$ cat config.mk
export PLATFORM = ihp-sg13g2
export DESIGN_NAME = bcd3_operand_order_flat
export DESIGN_NICKNAME = d
export VERILOG_FILES = /design/src/rtl/bcd3_operand_order_if.sv /design/src/rtl/bcd3_operand_order.sv /design/src/flat_wrapper.sv
export SDC_FILE = /design/constraint.sdc
export NUM_CORES = 1
export LEC_CHECK = 0
export BUFFER_PORTS_ARGS = -buffer_cell sg13g2_buf_2
export CORE_MARGIN = 20
export CORE_UTILIZATION = 51
export DETAILED_ROUTE_END_ITERATION = 8
export GPL_TIMING_DRIVEN = 0
export PLACE_DENSITY = 0.89
export RECOVER_POWER = 25
export SLEW_MARGIN = 20
export SYNTH_ARGS = -nofsm -noshare
export SYNTH_HDL_FRONTEND = slang
export SYNTH_SLANG_ARGS = --single-unit
$ cat constraint.sdc
create_clock -name clk -period 1.6 [get_ports clk]
set_input_delay 0.08 -clock clk [delete_from_list [all_inputs] [get_ports clk]]
set_output_delay 0.08 -clock clk [all_outputs]
set_load 0.01 [all_outputs]
$ cat src/rtl/bcd3_operand_order_if.sv
// Request/result bundle between the operand-ordering stage and its requester.
interface bcd3_operand_order_if;
    logic        start;
    logic        op;
    logic        a_sign;
    logic [11:0] a_bcd;
    logic        b_sign;
    logic [11:0] b_bcd;
    logic        busy;
    logic        done;
    logic        less;
    logic        equal;
    logic        greater;
    logic        eff_sub;
    logic        swap;
    logic        res_sign;
    logic        zero_res;
    logic        bcd_err;

    modport master (
        output start, op, a_sign, a_bcd, b_sign, b_bcd,
        input  busy, done, less, equal, greater, eff_sub, swap,
               res_sign, zero_res, bcd_err
    );

    modport slave (
        input  start, op, a_sign, a_bcd, b_sign, b_bcd,
        output busy, done, less, equal, greater, eff_sub, swap,
               res_sign, zero_res, bcd_err
    );
endinterface

$ cat src/rtl/bcd3_operand_order.sv
// Operand-ordering stage for the signed 3-digit BCD adder/subtractor.
// Compares |A| and |B| one digit per cycle, MSD first, exiting at the first
// unequal digit, then decides effective operation, swap, sign and zero.
//
// state | meaning
// IDLE  | waiting for start; operands captured on start
// CMP   | comparing digit idx of the captured operands
// DONE  | one-cycle done pulse; results already valid
module bcd3_operand_order #(
    parameter int NDIG = 3
) (
    input logic                  clk,
    input logic                  rst,
    bcd3_operand_order_if.slave  bus
);
    localparam int W = 4 * NDIG;

    localparam logic [1:0] IDLE = 2'd0;
    localparam logic [1:0] CMP  = 2'd1;
    localparam logic [1:0] DONE = 2'd2;

    logic [1:0]   state;
    logic [1:0]   idx;
    logic         op_cap;
    logic         a_sign_cap;
    logic         b_sign_cap;
    logic [W-1:0] a_cap;
    logic [W-1:0] b_cap;
    logic         err_cap;

    logic less_r, equal_r, greater_r, eff_sub_r, swap_r, res_sign_r, zero_res_r, bcd_err_r;

    logic [3:0] a_dig;
    logic [3:0] b_dig;
    logic       dig_gt;
    logic       dig_lt;
    logic       finish;
    logic       eff_sub_c;
    logic       zero_c;
    logic       err_in;

    // select the digit under comparison and evaluate the exit decision
    always_comb begin
        a_dig = a_cap[3:0];
        b_dig = b_cap[3:0];
        case (idx)
            2'd2:    begin a_dig = a_cap[11:8]; b_dig = b_cap[11:8]; end
            2'd1:    begin a_dig = a_cap[7:4];  b_dig = b_cap[7:4];  end
            default: begin a_dig = a_cap[3:0];  b_dig = b_cap[3:0];  end
        endcase
        dig_gt    = a_dig > b_dig;
        dig_lt    = a_dig < b_dig;
        finish    = dig_gt | dig_lt | (idx == 2'd0);
        eff_sub_c = op_cap ^ a_sign_cap ^ b_sign_cap;
        // only meaningful on the finishing cycle, where equal digits mean equal magnitudes
        zero_c    = ~dig_gt & ~dig_lt & (eff_sub_c | (a_cap == '0));
    end

    // any of the six incoming digits outside 0..9
    always_comb begin
        err_in = 1'b0;
        for (int i = 0; i < NDIG; i++) begin
            if (bus.a_bcd[4*i +: 4] > 4'd9) err_in = 1'b1;
            if (bus.b_bcd[4*i +: 4] > 4'd9) err_in = 1'b1;
        end
    end

    // sequencer, operand capture and digit index
    always_ff @(posedge clk) begin
        if (rst) begin
            state      <= IDLE;
            idx        <= 2'd0;
            op_cap     <= 1'b0;
            a_sign_cap <= 1'b0;
            b_sign_cap <= 1'b0;
            a_cap      <= '0;
            b_cap      <= '0;
            err_cap    <= 1'b0;
        end else begin
            case (state)
                IDLE: begin
                    if (bus.start) begin
                        op_cap     <= bus.op;
                        a_sign_cap <= bus.a_sign;
                        b_sign_cap <= bus.b_sign;
                        a_cap      <= bus.a_bcd;
                        b_cap      <= bus.b_bcd;
                        err_cap    <= err_in;
                        idx        <= 2'd2;
                        state      <= CMP;
                    end
                end
                CMP: begin
                    if (finish) state <= DONE;
                    else        idx   <= idx - 2'd1;
                end
                default: state <= IDLE;
            endcase
        end
    end

    // result registers, loaded only on the edge entering DONE
    always_ff @(posedge clk) begin
        if (rst) begin
            less_r     <= 1'b0;
            equal_r    <= 1'b0;
            greater_r  <= 1'b0;
            eff_sub_r  <= 1'b0;
            swap_r     <= 1'b0;
            res_sign_r <= 1'b0;
            zero_res_r <= 1'b0;
            bcd_err_r  <= 1'b0;
        end else if (state == CMP && finish) begin
            less_r     <= dig_lt;
            equal_r    <= ~dig_lt & ~dig_gt;
            greater_r  <= dig_gt;
            eff_sub_r  <= eff_sub_c;
            swap_r     <= eff_sub_c & dig_lt;
            zero_res_r <= zero_c;
            bcd_err_r  <= err_cap;
            if (zero_c)                  res_sign_r <= 1'b0;
            else if (eff_sub_c & dig_lt) res_sign_r <= b_sign_cap ^ op_cap;
            else                         res_sign_r <= a_sign_cap;
        end
    end

    assign bus.busy     = (state != IDLE);
    assign bus.done     = (state == DONE);
    assign bus.less     = less_r;
    assign bus.equal    = equal_r;
    assign bus.greater  = greater_r;
    assign bus.eff_sub  = eff_sub_r;
    assign bus.swap     = swap_r;
    assign bus.res_sign = res_sign_r;
    assign bus.zero_res = zero_res_r;
    assign bus.bcd_err  = bcd_err_r;
endmodule

$ cat src/flat_wrapper.sv
// flat-port wrapper written by rule: the top's interface ports become plain ports
module bcd3_operand_order_flat 
#(
    parameter int NDIG = 3
)
  (clk, rst, bus_start, bus_op, bus_a_sign, bus_a_bcd, bus_b_sign, bus_b_bcd, bus_busy, bus_done, bus_less, bus_equal, bus_greater, bus_eff_sub, bus_swap, bus_res_sign, bus_zero_res, bus_bcd_err);
  bcd3_operand_order_if bus_i ();
  input logic clk;
  input logic rst;
  input wire logic [$bits(bus_i.start)-1:0] bus_start;
  input wire logic [$bits(bus_i.op)-1:0] bus_op;
  input wire logic [$bits(bus_i.a_sign)-1:0] bus_a_sign;
  input wire logic [$bits(bus_i.a_bcd)-1:0] bus_a_bcd;
  input wire logic [$bits(bus_i.b_sign)-1:0] bus_b_sign;
  input wire logic [$bits(bus_i.b_bcd)-1:0] bus_b_bcd;
  output wire logic [$bits(bus_i.busy)-1:0] bus_busy;
  output wire logic [$bits(bus_i.done)-1:0] bus_done;
  output wire logic [$bits(bus_i.less)-1:0] bus_less;
  output wire logic [$bits(bus_i.equal)-1:0] bus_equal;
  output wire logic [$bits(bus_i.greater)-1:0] bus_greater;
  output wire logic [$bits(bus_i.eff_sub)-1:0] bus_eff_sub;
  output wire logic [$bits(bus_i.swap)-1:0] bus_swap;
  output wire logic [$bits(bus_i.res_sign)-1:0] bus_res_sign;
  output wire logic [$bits(bus_i.zero_res)-1:0] bus_zero_res;
  output wire logic [$bits(bus_i.bcd_err)-1:0] bus_bcd_err;
  assign bus_i.start = bus_start;
  assign bus_i.op = bus_op;
  assign bus_i.a_sign = bus_a_sign;
  assign bus_i.a_bcd = bus_a_bcd;
  assign bus_i.b_sign = bus_b_sign;
  assign bus_i.b_bcd = bus_b_bcd;
  assign bus_busy = bus_i.busy;
  assign bus_done = bus_i.done;
  assign bus_less = bus_i.less;
  assign bus_equal = bus_i.equal;
  assign bus_greater = bus_i.greater;
  assign bus_eff_sub = bus_i.eff_sub;
  assign bus_swap = bus_i.swap;
  assign bus_res_sign = bus_i.res_sign;
  assign bus_zero_res = bus_i.zero_res;
  assign bus_bcd_err = bus_i.bcd_err;
  bcd3_operand_order #(.NDIG(NDIG)) u_core (.clk(clk), .rst(rst), .bus(bus_i));
endmodule
$ cat ihp-sg13g2_excerpts/config.mk
# Excerpt of ihp-sg13g2/config.mk
# The design's config.mk overrides what is set with ?=.
export DONT_USE_CELLS += \
sg13g2_lgcp_1 \
sg13g2_sighold \
sg13g2_slgcp_1 \
sg13g2_dfrbp_2
export MIN_ROUTING_LAYER    ?= Metal2
export MAX_ROUTING_LAYER    ?= Metal5
$ cat ihp-sg13g2_excerpts/tech.lef
# Excerpt of ihp-sg13g2/lef/sg13g2_tech.lef
LAYER Metal1
  TYPE ROUTING ;
  DIRECTION HORIZONTAL ;
  PITCH 0.42 ;
  WIDTH 0.16 ;
END Metal1
LAYER Metal2
  TYPE ROUTING ;
  DIRECTION VERTICAL ;
  PITCH 0.48 ;
  WIDTH 0.20 ;
END Metal2
LAYER Metal3
  TYPE ROUTING ;
  DIRECTION HORIZONTAL ;
  PITCH 0.42 ;
  WIDTH 0.20 ;
END Metal3
LAYER Metal4
  TYPE ROUTING ;
  DIRECTION VERTICAL ;
  PITCH 0.48 ;
  WIDTH 0.20 ;
END Metal4
LAYER Metal5
  TYPE ROUTING ;
  DIRECTION HORIZONTAL ;
  PITCH 0.42 ;
  WIDTH 0.20 ;
END Metal5
# Excerpt of ihp-sg13g2/lef/sg13g2_stdcell.lef
SITE CoreSite
  CLASS CORE ;
  SIZE 0.48 BY 3.78 ;
END CoreSite
$ cat ihp-sg13g2_excerpts/setRC.tcl
# Excerpt of ihp-sg13g2/setRC.tcl
# kohm/um and pF/um, for estimates until the routed wires are extracted.
set_layer_rc -layer Metal2 -resistance 2.53519E-03 -capacitance 1.69121E-04
set_layer_rc -layer Metal3 -resistance 1.54329E-03 -capacitance 1.82832E-04
set_layer_rc -layer Metal4 -resistance 6.31424E-04 -capacitance 1.66454E-04
set_layer_rc -layer Metal5 -resistance 6.84051E-04 -capacitance 8.57431E-05
set_wire_rc -signal -resistance 2.07259E-03 -capacitance 1.73072E-04
set_wire_rc -clock -resistance 2.48603E-03 -capacitance 1.44812E-04
$ cat ihp-sg13g2_excerpts/cells.lib
/* Parts of the Liberty data used for synthesis and timing (excerpt, values as in the source).
   Cells: for some kinds of gate, the type with the most instances after synthesis of run 1. It also
   covers part of the worst setup path after synthesis of run 1. Some of that path's arcs have their
   delay table, with only the index points near the path's slews and loads. Of an arc's conditions,
   only those that set its delay on the path are kept. The other tables are samples, cut to their
   first index points. Other cells, attributes and tables are omitted. */
/* ihp-sg13g2/lib/sg13g2_stdcell_typ_1p20V_25C.lib */
library (sg13g2_stdcell_typ_1p20V_25C) {
  delay_model : table_lookup;
  capacitive_load_unit (1,pf);
  leakage_power_unit : "1pW";
  time_unit : "1ns";
  voltage_unit : "1V";
  nom_temperature : 25;
  nom_voltage : 1.2;
  operating_conditions (sg13g2_stdcell_typ_1p20V_25C) {
    process : 1;
    temperature : 25;
    voltage : 1.2;
  }
  lu_table_template (TIMING_DELAY_7x7ds1) {
    variable_1 : input_net_transition;
    variable_2 : total_output_net_capacitance;
  }
  power_lut_template (passive_POWER_7x1ds1) {
    variable_1 : input_transition_time;
  }
  cell (sg13g2_a21o_1) {
    area : 12.7008;
    pin (X) {
      direction : "output";
      function : "((A1*A2)+B1)";
      max_capacitance : 0.3;
      timing () {
        related_pin : "A1";
        timing_sense : positive_unate;
        timing_type : combinational;
        when : "!B1";
        cell_rise (TIMING_DELAY_7x7ds1) {
          index_1 ("0.0966, 0.174");
          index_2 ("0.001, 0.0234");
          values ( \
            "0.116643, 0.187459", \
            "0.142067, 0.214006" \
          );
        }
      }
    }
    pin (A1) {
      direction : "input";
      capacitance : 0.00271758;
    }
    pin (A2) {
      direction : "input";
      capacitance : 0.00280734;
    }
    pin (B1) {
      direction : "input";
      capacitance : 0.00263163;
    }
  }
  cell (sg13g2_a21oi_1) {
    area : 9.072;
    cell_leakage_power : 114.477;
    pin (Y) {
      direction : "output";
      function : "!((A1*A2)+B1)";
      max_capacitance : 0.3;
    }
    pin (A1) {
      direction : "input";
      capacitance : 0.00301392;
    }
    pin (A2) {
      direction : "input";
      capacitance : 0.00304949;
    }
    pin (B1) {
      direction : "input";
      capacitance : 0.00287829;
    }
  }
  cell (sg13g2_dfrbpq_1) {
    area : 48.9888;
    cell_leakage_power : 510.516;
    pin (Q) {
      direction : "output";
      function : "IQ";
      max_capacitance : 0.3;
    }
    pin (CLK) {
      direction : "input";
      capacitance : 0.00276968;
      internal_power () {
        rise_power (passive_POWER_7x1ds1) {
          index_1 ("0.0186, 0.0966");
          values ( \
            "0.0110468, 0.0106605" \
          );
        }
      }
    }
    pin (D) {
      direction : "input";
      capacitance : 0.00141962;
    }
    pin (RESET_B) {
      direction : "input";
      capacitance : 0.00508666;
    }
    ff (IQ,IQN) {
      clear : "RESET_B'";
      clocked_on : "CLK";
      next_state : "D";
    }
  }
  cell (sg13g2_mux2_1) {
    area : 18.144;
    cell_leakage_power : 246.339;
    pin (X) {
      direction : "output";
      function : "(!S*A0)+(S*A1)";
      max_capacitance : 0.3;
    }
    pin (A0) {
      direction : "input";
      capacitance : 0.00278055;
    }
    pin (A1) {
      direction : "input";
      capacitance : 0.00288461;
    }
    pin (S) {
      direction : "input";
      capacitance : 0.00505031;
    }
  }
  cell (sg13g2_mux2_2) {
    area : 19.9584;
    pin (X) {
      direction : "output";
      function : "(!S*A0)+(S*A1)";
      max_capacitance : 0.6;
      timing () {
        related_pin : "A1";
        timing_sense : positive_unate;
        timing_type : combinational;
        cell_fall (TIMING_DELAY_7x7ds1) {
          index_1 ("0.0186, 0.0966");
          index_2 ("0.001, 0.0468");
          values ( \
            "0.117097, 0.20561", \
            "0.1503, 0.239162" \
          );
        }
      }
    }
    pin (A0) {
      direction : "input";
      capacitance : 0.00277208;
    }
    pin (A1) {
      direction : "input";
      capacitance : 0.00287527;
    }
    pin (S) {
      direction : "input";
      capacitance : 0.00504218;
    }
  }
  cell (sg13g2_nand2_1) {
    area : 7.2576;
    cell_leakage_power : 81.2456;
    pin (Y) {
      direction : "output";
      function : "!(A*B)";
      max_capacitance : 0.3;
    }
    pin (A) {
      direction : "input";
      capacitance : 0.00288593;
    }
    pin (B) {
      direction : "input";
      capacitance : 0.00297812;
    }
  }
  cell (sg13g2_nor4_2) {
    area : 21.7728;
    pin (Y) {
      direction : "output";
      function : "!(A+B+C+D)";
      max_capacitance : 0.6;
      timing () {
        related_pin : "A";
        timing_sense : negative_unate;
        timing_type : combinational;
        cell_rise (TIMING_DELAY_7x7ds1) {
          index_1 ("0.0186, 0.0966");
          index_2 ("0.001, 0.0468, 0.078");
          values ( \
            "0.111204, 0.386114, 0.570494", \
            "0.13666, 0.41212, 0.597162" \
          );
        }
      }
    }
    pin (A) {
      direction : "input";
      capacitance : 0.00575888;
    }
    pin (B) {
      direction : "input";
      capacitance : 0.00571716;
    }
    pin (C) {
      direction : "input";
      capacitance : 0.00567206;
    }
    pin (D) {
      direction : "input";
      capacitance : 0.00553397;
    }
  }
  cell (sg13g2_o21ai_1) {
    area : 9.072;
    cell_leakage_power : 126.64;
    pin (Y) {
      direction : "output";
      function : "!((A1+A2)*B1)";
      max_capacitance : 0.3;
    }
    pin (A1) {
      direction : "input";
      capacitance : 0.00337155;
    }
    pin (A2) {
      direction : "input";
      capacitance : 0.0033406;
    }
    pin (B1) {
      direction : "input";
      capacitance : 0.00320963;
    }
  }
  cell (sg13g2_xor2_1) {
    area : 14.5152;
    pin (X) {
      direction : "output";
      function : "(A^B)";
      max_capacitance : 0.3;
      timing () {
        related_pin : "A";
        timing_sense : positive_unate;
        timing_type : combinational;
        when : "!B";
        cell_fall (TIMING_DELAY_7x7ds1) {
          index_1 ("0.0186, 0.0966");
          index_2 ("0.001, 0.0234, 0.039");
          values ( \
            "0.0876569, 0.14919, 0.184604", \
            "0.116582, 0.179129, 0.214719" \
          );
        }
      }
    }
    pin (A) {
      direction : "input";
      capacitance : 0.00574527;
    }
    pin (B) {
      direction : "input";
      capacitance : 0.00513561;
    }
  }
}
* Cells and area after synthesis of run 1, for the excerpt's cell types
Instances and area:
- nand2_1 | count 58, area 420.9 um^2
- dfrbpq_1 | count 40, area 1959.6 um^2
- a21oi_1 | count 34, area 308.4 um^2
- mux2_1 | count 18, area 326.6 um^2
- o21ai_1 | count 10, area 90.7 um^2
- mux2_2 | count 9, area 179.6 um^2
- xor2_1 | count 5, area 72.6 um^2
- a21o_1 | count 2, area 25.4 um^2
- nor4_2 | count 1, area 21.8 um^2
- other types (19) | count 59, area 611.5 um^2
- all cells | count 236, area 4017.1 um^2

* Slew, load and delay along the worst setup path after synthesis of run 1
No wires, ideal clock.
Launch: path kind reg2reg, launch clock arrival 0.0000 ns
Arc by arc:
- dfrbpq_1 | pins CLK -> Q, edges rise -> rise, slew at the input 0.0000 ns, load capacitance 0.0260 pF, cell delay 0.2198 ns, arrival at the output 0.2198 ns
- buf_16 | pins A -> X, edges rise -> rise, slew at the input 0.1137 ns, load capacitance 0.0509 pF, cell delay 0.1091 ns, arrival at the output 0.3289 ns
- mux2_1 | pins S -> X, edges rise -> fall, slew at the input 0.0308 ns, load capacitance 0.0028 pF, cell delay 0.1492 ns, arrival at the output 0.4782 ns
- mux2_2 | pins A1 -> X, edges fall -> fall, slew at the input 0.0353 ns, load capacitance 0.0114 pF, cell delay 0.1444 ns, arrival at the output 0.6226 ns
- xor2_1 | pins A -> X, edges fall -> fall, slew at the input 0.0494 ns, load capacitance 0.0088 pF, cell delay 0.1208 ns, arrival at the output 0.7433 ns
- nor4_2 | pins A -> Y, edges fall -> rise, slew at the input 0.0748 ns, load capacitance 0.0110 pF, cell delay 0.1896 ns, arrival at the output 0.9329 ns
- a21o_1 | pins A1 -> X, edges rise -> rise, slew at the input 0.1566 ns, load capacitance 0.0087 pF, cell delay 0.1610 ns, arrival at the output 1.0939 ns
- buf_8 | pins A -> X, edges rise -> rise, slew at the input 0.0530 ns, load capacitance 0.0321 pF, cell delay 0.0848 ns, arrival at the output 1.1787 ns
- mux2_1 | pins S -> X, edges rise -> fall, slew at the input 0.0308 ns, load capacitance 0.0025 pF, cell delay 0.1482 ns, arrival at the output 1.3269 ns
- and2_1 | pins B -> X, edges fall -> fall, slew at the input 0.0344 ns, load capacitance 0.0014 pF, cell delay 0.0698 ns, arrival at the output 1.3967 ns
At the end point: arrival 1.3967 ns, required time 1.4832 ns, path slack 0.0865 ns

==> results of run 1 <==
==> final cells by class <==
| class | count | area [um2] |
|---|---|---|
| inverter | 3 | 16.3 |
| sequential | 40 | 1960 |
| timing repair buffer | 63 | 604 |
| multi-input combinational | 178 | 1880 |
| tie | 40 | 290 |
| clock buffer | 9 | 131 |
| buffer | 13 | 163 |
| fill | 379 | 2300 |
==> per-layer routing <==
layer	track usage	vias to the layer above	part of all wire
Metal3	0.101	59	0.40
Metal5	0	-	0
Metal1	-	1017	-
Metal4	0	0	0.049
Metal2	0.189	826	0.55
==> registers in the layout, indices dropped and copies added (netlist names) <==
signal,count
u_core.b_sign_cap,1
u_core.idx,2
u_core.bus.equal,1
u_core.bus.bcd_err,1
u_core.a_cap,12
u_core.a_sign_cap,1
u_core.bus.res_sign,1
u_core.bus.zero_res,1
u_core.bus.less,1
u_core.state,2
u_core.bus.greater,1
u_core.op_cap,1
u_core.b_cap,12
u_core.err_cap,1
u_core.bus.swap,1
u_core.bus.eff_sub,1
==> worst max-delay path, cell delays in order (launching register included) <==
cell and delay, ps:
dfrbpq_2 220, buf_8 90, buf_8 80, mux2_1 160
mux2_1 140, xor2_1 130, nor4_2 150, a21o_1 170
buf_8 100, mux2_1 150, and2_1 70
==> cells in the final DEF, fill, tap and decap left out, types with 2 or more instances in the layout <==
cell / n
mux2_1: 17
xor2_1: 5
dlygate4sd3_1: 2
buf_16: 2
o21ai_1: 10
and2_1: 4
tiehi: 40
dfrbpq_1: 38
nor2_1: 7
dfrbpq_2: 2
nor4_1: 4
mux2_2: 10
a21o_1: 2
or2_2: 2
nand2_1: 58
buf_4: 12
inv_1: 3
buf_1: 38
nor2b_1: 6
nand3b_1: 3
nand2b_1: 5
buf_2: 28
a21oi_1: 34
buf_8: 3
nor4_2: 3
==> cells in the mapped netlist (3+ instances only) <==
cell	count
mux2_2	9
inv_1	3
buf_1	9
a21oi_1	34
mux2_1	18
nor2_1	7
nand2b_1	5
nor4_1	6
and2_1	4
nand2_1	58
dfrbpq_1	40
nand3b_1	3
nor2b_1	7
xor2_1	5
o21ai_1	10
==> per-stage QoR <==
| step | instance area (um2) | TNS, ps | power (mW) | cells |
|---|---|---|---|---|
| floorplan | 4300 | 0 | 1.70 | 275 |
| global placement | 4640 | 0 | 1.78 | 313 |
| detailed placement | 4750 | -3440 | 1.81 | 327 |
| CTS | 4970 | 0 | 2.25 | 340 |
| global route | 5050 | -243 | 2.34 | 346 |
| finish | 5050 | 0 | 2.25 | 346 |
==> worst max path at each step <==
stage,slack [ps],startpoint,end
after global placement,6,u_core.idx[0],u_core.bus.bcd_err
after detailed placement,-470,u_core.idx[0],u_core.bus.swap
final,20,u_core.idx[0],u_core.bus.bcd_err
after floorplan,90,u_core.idx[0],u_core.bus.bcd_err
after CTS,0.4,u_core.idx[0],u_core.bus.res_sign
after global routing,-80,u_core.idx[0],u_core.idx[0]
==> cell families (layout without fill, tap and decap cells) <==
family	Yosys count	count (layout)	share of synthesized area
and+or+nand+nor	99	99	0.206
AOI/OAI and AO/OA	46	46	0.106
muxes	27	27	0.126
DFF	40	40	0.488
xor gates and xnor gates	6	6	0.0217
buffers and inverters	17	88	0.0506
other	1	40	0.00181
==> repair_timing <==
item,in CTS,in global routing
endpoints found under the setup margin,11,6
gates resized for setup,14,5
hold buffers,1,1
setup buffers,4,5
hold endpoints to repair,1,1
pin swaps,3,6
==> power by group through the flow <==
stage	combinational, mW	sequential (mW)	clock (mW)
3_3_place_gp	0.308	1.47	0
6_report	0.362	1.46	0.420
2_1_floorplan	0.226	1.47	0
4_1_cts	0.348	1.46	0.436
3_5_place_dp	0.330	1.48	0
5_1_grt	0.398	1.47	0.475
==> results.md, run 1 <==
- Metal4 wire length: 391 um
- Worst EP required: 1720 ps
- CTS sink count: 40
- Final WS setup: 16.6 ps
- Period minus WS final: 1580 ps
- Worst Path Max Fanout: 8
- Root Driver: buf_4
- Synthesized area per cell: 17.0 um2
- Clock share of power: 0.187
- Clk_skew: 4.81 ps
- Setup CP Type: reg -> reg
- Reg-to-Reg End: u_core.bus.bcd_err
- Leakage: 170 nW
- Max-Cap Viols: 0
- Yosys top cell area share: 0.488
- Clk buf depth: 2
- GRT overflow: 0
- Hold path endpoint: u_core.a_cap[4]
- Sequential area share after synthesis: 0.488
- Switching Fraction: 0.189
- Metal3 wire len: 3210 um
- Post-DR vias/cell: 5.50
- Mapped cell area: 0.00402 mm2
- Initial antenna violation count: 0
- Initial DRC count: 92
- Inserted Clock Buffers: 9
- RSZ-0062 raised after global routing: true
- Status: complete, no violations
- Vias in the first global route: 1951
- Post-synthesis cell type count: 28
- Via count: 1902
- Power density cells: 445 mW/mm2
- Max-fanout violation count: 0
- Synthesized flop and latch total: 40
- Number of diodes: 0
- Post-Syn Instances: 236
- Worst hold-check path type: in -> reg
- DRT Metal2 WL: 4380 um
- Final Setup Violations: 0
- Top cells by area, synth: dfrbpq_1, nand2_1, mux2_1
- DR pass1 iterations: 4
- Synth Flop Type: dfrbpq_1
- Tapcells: 0
- Largest net degree at the start of global routing: 9
- GRT Util Overall: 0.0698
- Core box area: 0.00734 mm2
- Slew of the pin with the lowest slew margin: 196 ps
- Initial Utilization: 0.547
- Final Core Density: 0.688
- Slew Limit Headroom: 0.922
- Worst r2r src: u_core.idx[0]
- Ys Warns: 1
- Final Hold Viols: 0
- VDD IR-drop max: 6.17 mV
- H-tree levels: 3
- Area grow syn2layout: 25.7%
- Buffers on Ports: 38
- Cell taking the most area after synthesis: dfrbpq_1
- Switch Pwr: 424 uW
- Seq pwr share: 0.652
- Setup crit end kind: flip-flop
- Fin crit share: 0.990
- Critical Path AT: 1700 ps
- WL final: 7970 um
- WL per Instance: 23.0 um
- Clock transition at path regs: 40 ps
- Max frequency: 632 MHz
- Share of layout cells above drive strength 1: 0.185
- Clock latency at the later pin of the worst-skew pair: 230 ps
- Final #Nets: 378
- Final ANT Viol Nets: 0
- TritonCTS clock tree: done
- Logic pwr share: 0.161
- Die Wd: 129 um
- Pre-CTS setup slack: -465 ps
- Hold Path Stages: 3
- Die Span Y: 129 um
- Hold Path Origin: bus_a_bcd[4]
- Final Max Tran Viols: 0
- Internal cell power: 1.82 mW
- Reg-to-reg setup timing slack: 20 ps
- Die footprint: 0.0166 mm2
- First-pass GRT wire length: 12500 um
- Residual DRC: 0
- R2R depth: 10
- Placer Congestion: 0.499
- IO Pins: 40
- Startpoint types: flip-flop
- Site Rows: 22
- Post-DP HPWL: 6330 um
- Hold Slack: 23.8 ps
Note: power is estimated with default switching activity, not from simulation.
==> run 2: changes to the inputs <==
Settings changed: CORE_UTILIZATION 51 to 32, PLACE_DENSITY 0.89 to unset.
Clock period 1.6 ns to 1.9 ns, I/O delays scaled along.
==> run 2 against run 1 <==
Compared with the run above:
- total power shrank 16%
- critical path type unchanged
- register-to-register slack gained 100 ps
- cell count fell by 2.3%
- utilization fell by 27 points
- design area down 2.9%
- largest power group unchanged
- fmax shrank 11%
==> results.md, run 2 (same netlist as run 1, synthesis figures left out) <==
- Status: complete, no violations
- CTS sink count: 40 (unchanged)
- WL per Instance: 23.5 um (+2.0%)
- Vias in the first global route: 1923 (-1.4%)
- Tapcells: 0 (unchanged)
- Core box area: 0.0118 mm2 (+61%)
- Max-Cap Viols: 0 (unchanged)
- Clk buf depth: 2 (unchanged)
- Max stage delay cell, worst path: dfrbpq_2
- RSZ-0062 raised after global routing: false
- Fin crit share: 0.938 (-0.0521)
- R2R depth: 11 (+1)
- Final Setup Violations: 0 (unchanged)
- Reg-to-Reg End: u_core.bus.bcd_err
- Clock transition at path regs: 40 ps (about the same)
- Critical Path AT: 1910 ps (+210 ps)
- Share of layout cells above drive strength 1: 0.175 (-0.0104)
- Setup TNS: 0 ps (unchanged)
- Via count: 1808 (-4.9%)
- Fill cell total of the finished layout: 774 (+100%)
- Initial Utilization: 0.339 (-0.208)
- CP most frequent cell: mux2_1
- Largest registers: u_core.a_cap: 12 flops, u_core.b_cap: 12 flops
- Worst EP required: 2020 ps (+300 ps)
- Largest net degree at the start of global routing: 9 (unchanged)
- Clk_skew: 4.58 ps (-0.236 ps)
- Number of diodes: 0 (unchanged)
- Post-DP HPWL: 6400 um (+1.1%)
- Worst hold-check path type: in -> reg
- Final Max Tran Viols: 0 (unchanged)
- Residual DRC: 0 (unchanged)
- GRT overflow: 0 (unchanged)
- Worst Path Max Fanout: 8 (unchanged)
- Period minus WS final: 1780 ps (+198 ps)
- Hold Path Stages: 3 (unchanged)
- Clock latency at the later pin of the worst-skew pair: 240 ps (about the same)
- Post-DR vias/cell: 5.35 (-2.7%)
- Initial antenna violation count: 0 (unchanged)
- Die Wd: 152 um (+18%)
- Slew of the pin with the lowest slew margin: 315 ps (+119 ps)
- Final ANT Viol Nets: 0 (unchanged)
- H-tree levels: 3 (unchanged)
- Leakage: 447 nW (+160%)
- DR pass1 iterations: 4 (unchanged)
- Die Span Y: 152 um (+18%)
- Inserted Clock Buffers: 9 (unchanged)
- Power density cells: 383 mW/mm2 (-14%)
- Initial DRC count: 55 (-40%)
- Slew Limit Headroom: 0.875 (-0.0475)
- Final #Nets: 370 (-2.1%)
- GRT Util Overall: 0.0490 (-0.0209)
- Setup CP Type: reg -> reg
- Leading cell type in the layout, fill and taps excluded: nand2_1
- Placer Congestion: 0.522 (+4.5%)
- Final Hold Viols: 0 (unchanged)
- Reg-to-reg setup timing slack: 120 ps (+100 ps)
- Die footprint: 0.0231 mm2 (+39%)
- VDD IR-drop max: 3.50 mV (-43%)
- Setup crit end kind: flip-flop
- Hold path endpoint: u_core.a_cap[0]
- Startpoint types: flip-flop
- Max-fanout violation count: 0 (unchanged)
- WL final: 7950 um (-0.33%)
- Site Rows: 28 (+27%)
- Worst r2r src: u_core.idx[0]
- IO Pins: 40 (unchanged)
- Hold Path Origin: bus_a_bcd[0]
- CP peak stage delay: 220 ps (about the same)
- Max frequency: 561 MHz (-11%)
- TritonCTS clock tree: done
- Final Core Density: 0.414 (-0.273)
- Most frequent cells in the layout: nand2_1, tiehi, dfrbpq_1, a21oi_1
- Cells along the critical path: buf_16 > buf_4 > mux2_1 > mux2_2 > xor2_1 > nor4_2 > a21o_1 > buf_8 > buf_2 > mux2_1 > and2_1
- Buffers on Ports: 38 (unchanged)
- First-pass GRT wire length: 12400 um (-0.58%)
- Root Driver: buf_4
- Area grow syn2layout: 22.0%
## run 2: cell count changes in the layout (fill, tap and decap cells not counted), sizes merged
cell         before  now
buf              83   76
dlygate4sd3       2    1
## run 2: how the worst max path moves through the flow
stage / start / to / slack, ps / depth (start not counted)
2_1_floorplan: u_core.idx[0] / u_core.bus.bcd_err / 390 / 9
3_3_place_gp: u_core.idx[0] / u_core.bus.swap / 290 / 9
3_5_place_dp: u_core.idx[0] / u_core.bus.bcd_err / -200 / 11
4_1_cts: u_core.idx[0] / u_core.bus.bcd_err / 20 / 11
5_1_grt: u_core.idx[0] / u_core.bus.bcd_err / 40 / 11
6_report: u_core.idx[0] / u_core.bus.bcd_err / 120 / 11
## run 2: what timing repair did
| item | 4_1_cts | 5_1_grt |
|---|---|---|
| endpoints found under the hold margin | 1 | 0 |
| hold buffers | 1 | 0 |
| setup buffers | 1 | 0 |
| endpoints found under the setup margin | 7 | 6 |
| cloned | 0 | 0 |
| gates resized for setup | 3 | 4 |
| pin swaps | 1 | 2 |
## run 2: power breakdown
part | internal, mW | switching, mW
Sequential | 1.21 | 0.0236
Clock | 0.173 | 0.188
Combinational | 0.138 | 0.145
Total | 1.52 | 0.356
## run 2: critical path: cells and delay by family, from the launching register on
kind	cells	cell delay, ps
muxes	3	500
buffers and inverters	4	400
and+or+nand+nor	2	250
DFF	1	220
AOI/OAI and AO/OA	1	160
xor gates and xnor gates	1	130
## run 2: area by class of cell
class	instances	area (um2)	share of cell area
inverters	3	16.3	0.00333
flip-flops and latches	40	1960	0.400
repair buffers	54	470	0.0959
clock buffers	9	131	0.0266
plain buffers	14	187	0.0381
multi-input cells	178	1850	0.377
tie cells	40	290	0.0592
## run 2: metal layers
metal,GRT usage,vias up,routed length (um)
Metal5,0,-,0
Metal4,0,0,30
Metal3,0.0793,9,3620
Metal2,0.121,794,4300
Metal1,-,1005,-
## run 2: stage by stage
step / hold WS (ps) / instance area (um2) / std cells / worst slack (ps) / total power, mW
after detailed placement: 227 / 4750 / 327 / -201 / 1.52
after global placement: 268 / 4640 / 313 / 291 / 1.51
after floorplan: 197 / 4300 / 275 / 386 / 1.43
final: 25.9 / 4900 / 338 / 119 / 1.88
after CTS: 11.3 / 4910 / 338 / 22.5 / 1.90
after global routing: 3.13 / 4900 / 338 / 37.9 / 1.96
==> run 3: changes to the inputs <==
Settings changed: CORE_ASPECT_RATIO set to 0.6.
==> run 3 against run 2 <==
Compared with the run above:
- critical path depth stayed put
- clock-buffer cell count is the same
- register-to-register slack worse by 30 ps
- largest cell class unchanged
- combinational power is essentially flat
- via count is 0.28% higher
- critical path type unchanged
==> results.md, run 3 (same netlist as run 1, synthesis figures left out) <==
- Status: complete, no violations
- GRT overflow: 0 (unchanged)
- Slew Limit Headroom: 0.890 (+0.0154)
- Slew of the pin with the lowest slew margin: 276 ps (-38.5 ps)
- Die footprint: 0.0234 mm2 (+1.3%)
- Stages on worst setup path: 11 (unchanged)
- WL final: 8120 um (+2.2%)
- CP peak stage delay: 210 ps (about the same)
- Core box area: 0.0120 mm2 (+1.5%)
- Initial antenna violation count: 0 (unchanged)
- Leading cell type in the layout, fill and taps excluded: nand2_1
- Largest registers: u_core.a_cap: 12 flops, u_core.b_cap: 12 flops
- Most frequent cells in the layout: nand2_1, tiehi, dfrbpq_1, a21oi_1
- RSZ-0062 raised after global routing: false
- Share of layout cells above drive strength 1: 0.172 (-0.00245)
- Clock transition at path regs: 30 ps (about the same)
- Worst hold-check path type: in -> reg
- Worst path bufs/invs: 4 (unchanged)
- Clock latency at the later pin of the worst-skew pair: 170 ps (-70 ps)
- Max frequency: 554 MHz (-1.4%)
- Die Wd: 185 um (+21%)
- First-pass GRT wire length: 12600 um (+2.0%)
- Final ANT Viol Nets: 0 (unchanged)
- Final WS setup: 93.5 ps (-25.2 ps)
- Final Hold Viols: 0 (unchanged)
- Hold Path Stages: 2 (-1)
- Number of diodes: 0 (unchanged)
- Leakage: 461 nW (+3.1%)
- R2R depth: 11 (unchanged)
- Final #Nets: 369 (-0.27%)
- Power density cells: 420 mW/mm2 (+9.8%)
- DRT Metal2 WL: 4040 um (-5.9%)
- Fill cell total of the finished layout: 764 (-1.3%)
- DR pass1 iterations: 4 (unchanged)
- Final Max Tran Viols: 0 (unchanged)
- Die Span Y: 127 um (-17%)
- Max-Cap Viols: 0 (unchanged)
- Placer Congestion: 0.478 (-8.4%)
- Setup CP Type: reg -> reg
- Site Rows: 22 (-21%)
- Metal3 wire len: 3930 um (+8.5%)
- CTS sink count: 40 (unchanged)
- Tapcells: 0 (unchanged)
- Crit path max-delay family: multiplexers
- Initial DRC count: 90 (+64%)
- VDD IR-drop max: 3.27 mV (-6.5%)
- Startpoint types: flip-flop
- IO Pins: 40 (unchanged)
- WL per Instance: 24.1 um (+2.5%)
- Pre-CTS setup slack: -180 ps (+21.3 ps)
- Post-DP HPWL: 6670 um (+4.2%)
- Hold Buf Count CTS: 0 (-1)
- Hold Slack: 56.1 ps (+30.1 ps)
- Root Driver: buf_8
- Max stage delay cell, worst path: dfrbpq_2
- Setup crit end kind: flip-flop
- Cells along the critical path: buf_16 > buf_2 > mux2_1 > mux2_2 > xor2_1 > nor4_2 > a21o_1 > buf_8 > buf_2 > mux2_1 > and2_1
- TritonCTS clock tree: done
- Worst EP required: 1960 ps (-60 ps)
- Initial Utilization: 0.334 (-0.00502)
- Post-DR vias/cell: 5.38 (+0.57%)
- Max-fanout violation count: 0 (unchanged)
- GRT Util Overall: 0.0498 (+0.000822)
- Clk_skew: 1.41 ps (-3.17 ps)
- Buffers on Ports: 38 (unchanged)
- Inserted Clock Buffers: 9 (unchanged)
- Period minus WS final: 1810 ps (+25.2 ps)
- H-tree levels: 3 (unchanged)
- Vias in the first global route: 1920 (-0.16%)
- Metal4 wire length: 150 um (+400%)
- Largest net degree at the start of global routing: 9 (unchanged)
- Worst Path Max Fanout: 8 (unchanged)
- Residual DRC: 0 (unchanged)
- Area grow syn2layout: 23.4%
- Critical Path AT: 1870 ps (-40 ps)
- Fin crit share: 0.951 (+0.0133)
- Clk buf depth: 2 (unchanged)
- Via count: 1813 (+0.28%)
- Final Setup Violations: 0 (unchanged)
[run 3: changes by cell type in the layout (fill, tap and decap cells not counted)]
| cell | previous run | this run |
|---|---|---|
| buf_1 | 30 | 31 |
| buf_2 | 30 | 31 |
| buf_4 | 13 | 2 |
| buf_8 | 2 | 11 |
| dlygate4sd3_1 | 1 | 0 |
[run 3: report_power, final]
| group | switching [mW] | internal (mW) |
|---|---|---|
| Clock | 0.220 | 0.347 |
| Sequential | 0.0236 | 1.21 |
| Combinational | 0.144 | 0.136 |
[run 3: final timing paths]
path	slack, ps	start	end
worst max register to register	90	u_core.idx[0]	u_core.bus.bcd_err
worst min register to register	300	u_core.b_cap[7]	u_core.b_cap[7]
worst min-delay path	60	rst	u_core.bus.less
worst max-delay path	90	u_core.idx[0]	u_core.bus.bcd_err
[run 3: cell type report]
class	count	area, um2	area share
clock buffers	9	212	0.0428
plain buffers	14	187	0.0377
flip-flops and latches	40	1960	0.396
tie cells	40	290	0.0586
multi-input cells	178	1850	0.373
inverters	3	16.3	0.00330
repair buffers	53	441	0.0890
[run 3: repair_timing]
| action | CTS | global route |
|---|---|---|
| pin swaps | 1 | 0 |
| setup buffers | 1 | 0 |
| resized for setup | 3 | 1 |
| hold endpoints to repair | 0 | 0 |
| endpoints found under the setup margin | 6 | 3 |
[run 3: metal layers]
layer	up-vias	share of wire	GRT usage
Metal1	999	-	-
Metal2	783	0.50	0.118
Metal3	31	0.48	0.0849
Metal5	-	0	0
Metal4	0	0.018	0
[run 3: stage by stage]
stage	power [mW]	instances	setup TNS, ps	instance area [um2]	utilization
floorplan	1.43	275	0	4300	-
global placement	1.51	313	0	4640	0.387
detailed placement	1.52	327	-789	4750	0.395
CTS	2.10	337	0	4970	0.414
global route	2.16	337	0	4960	0.412
finish	2.08	337	0	4960	0.412
[run 3: worst reg2reg max path, stage by stage (launching register included)]
cell	delay (ps)
dfrbpq_2	210
buf_16	80
buf_2	140
mux2_1	190
mux2_2	150
xor2_1	130
nor4_2	180
a21o_1	160
buf_8	80
buf_2	120
mux2_1	180
and2_1	70
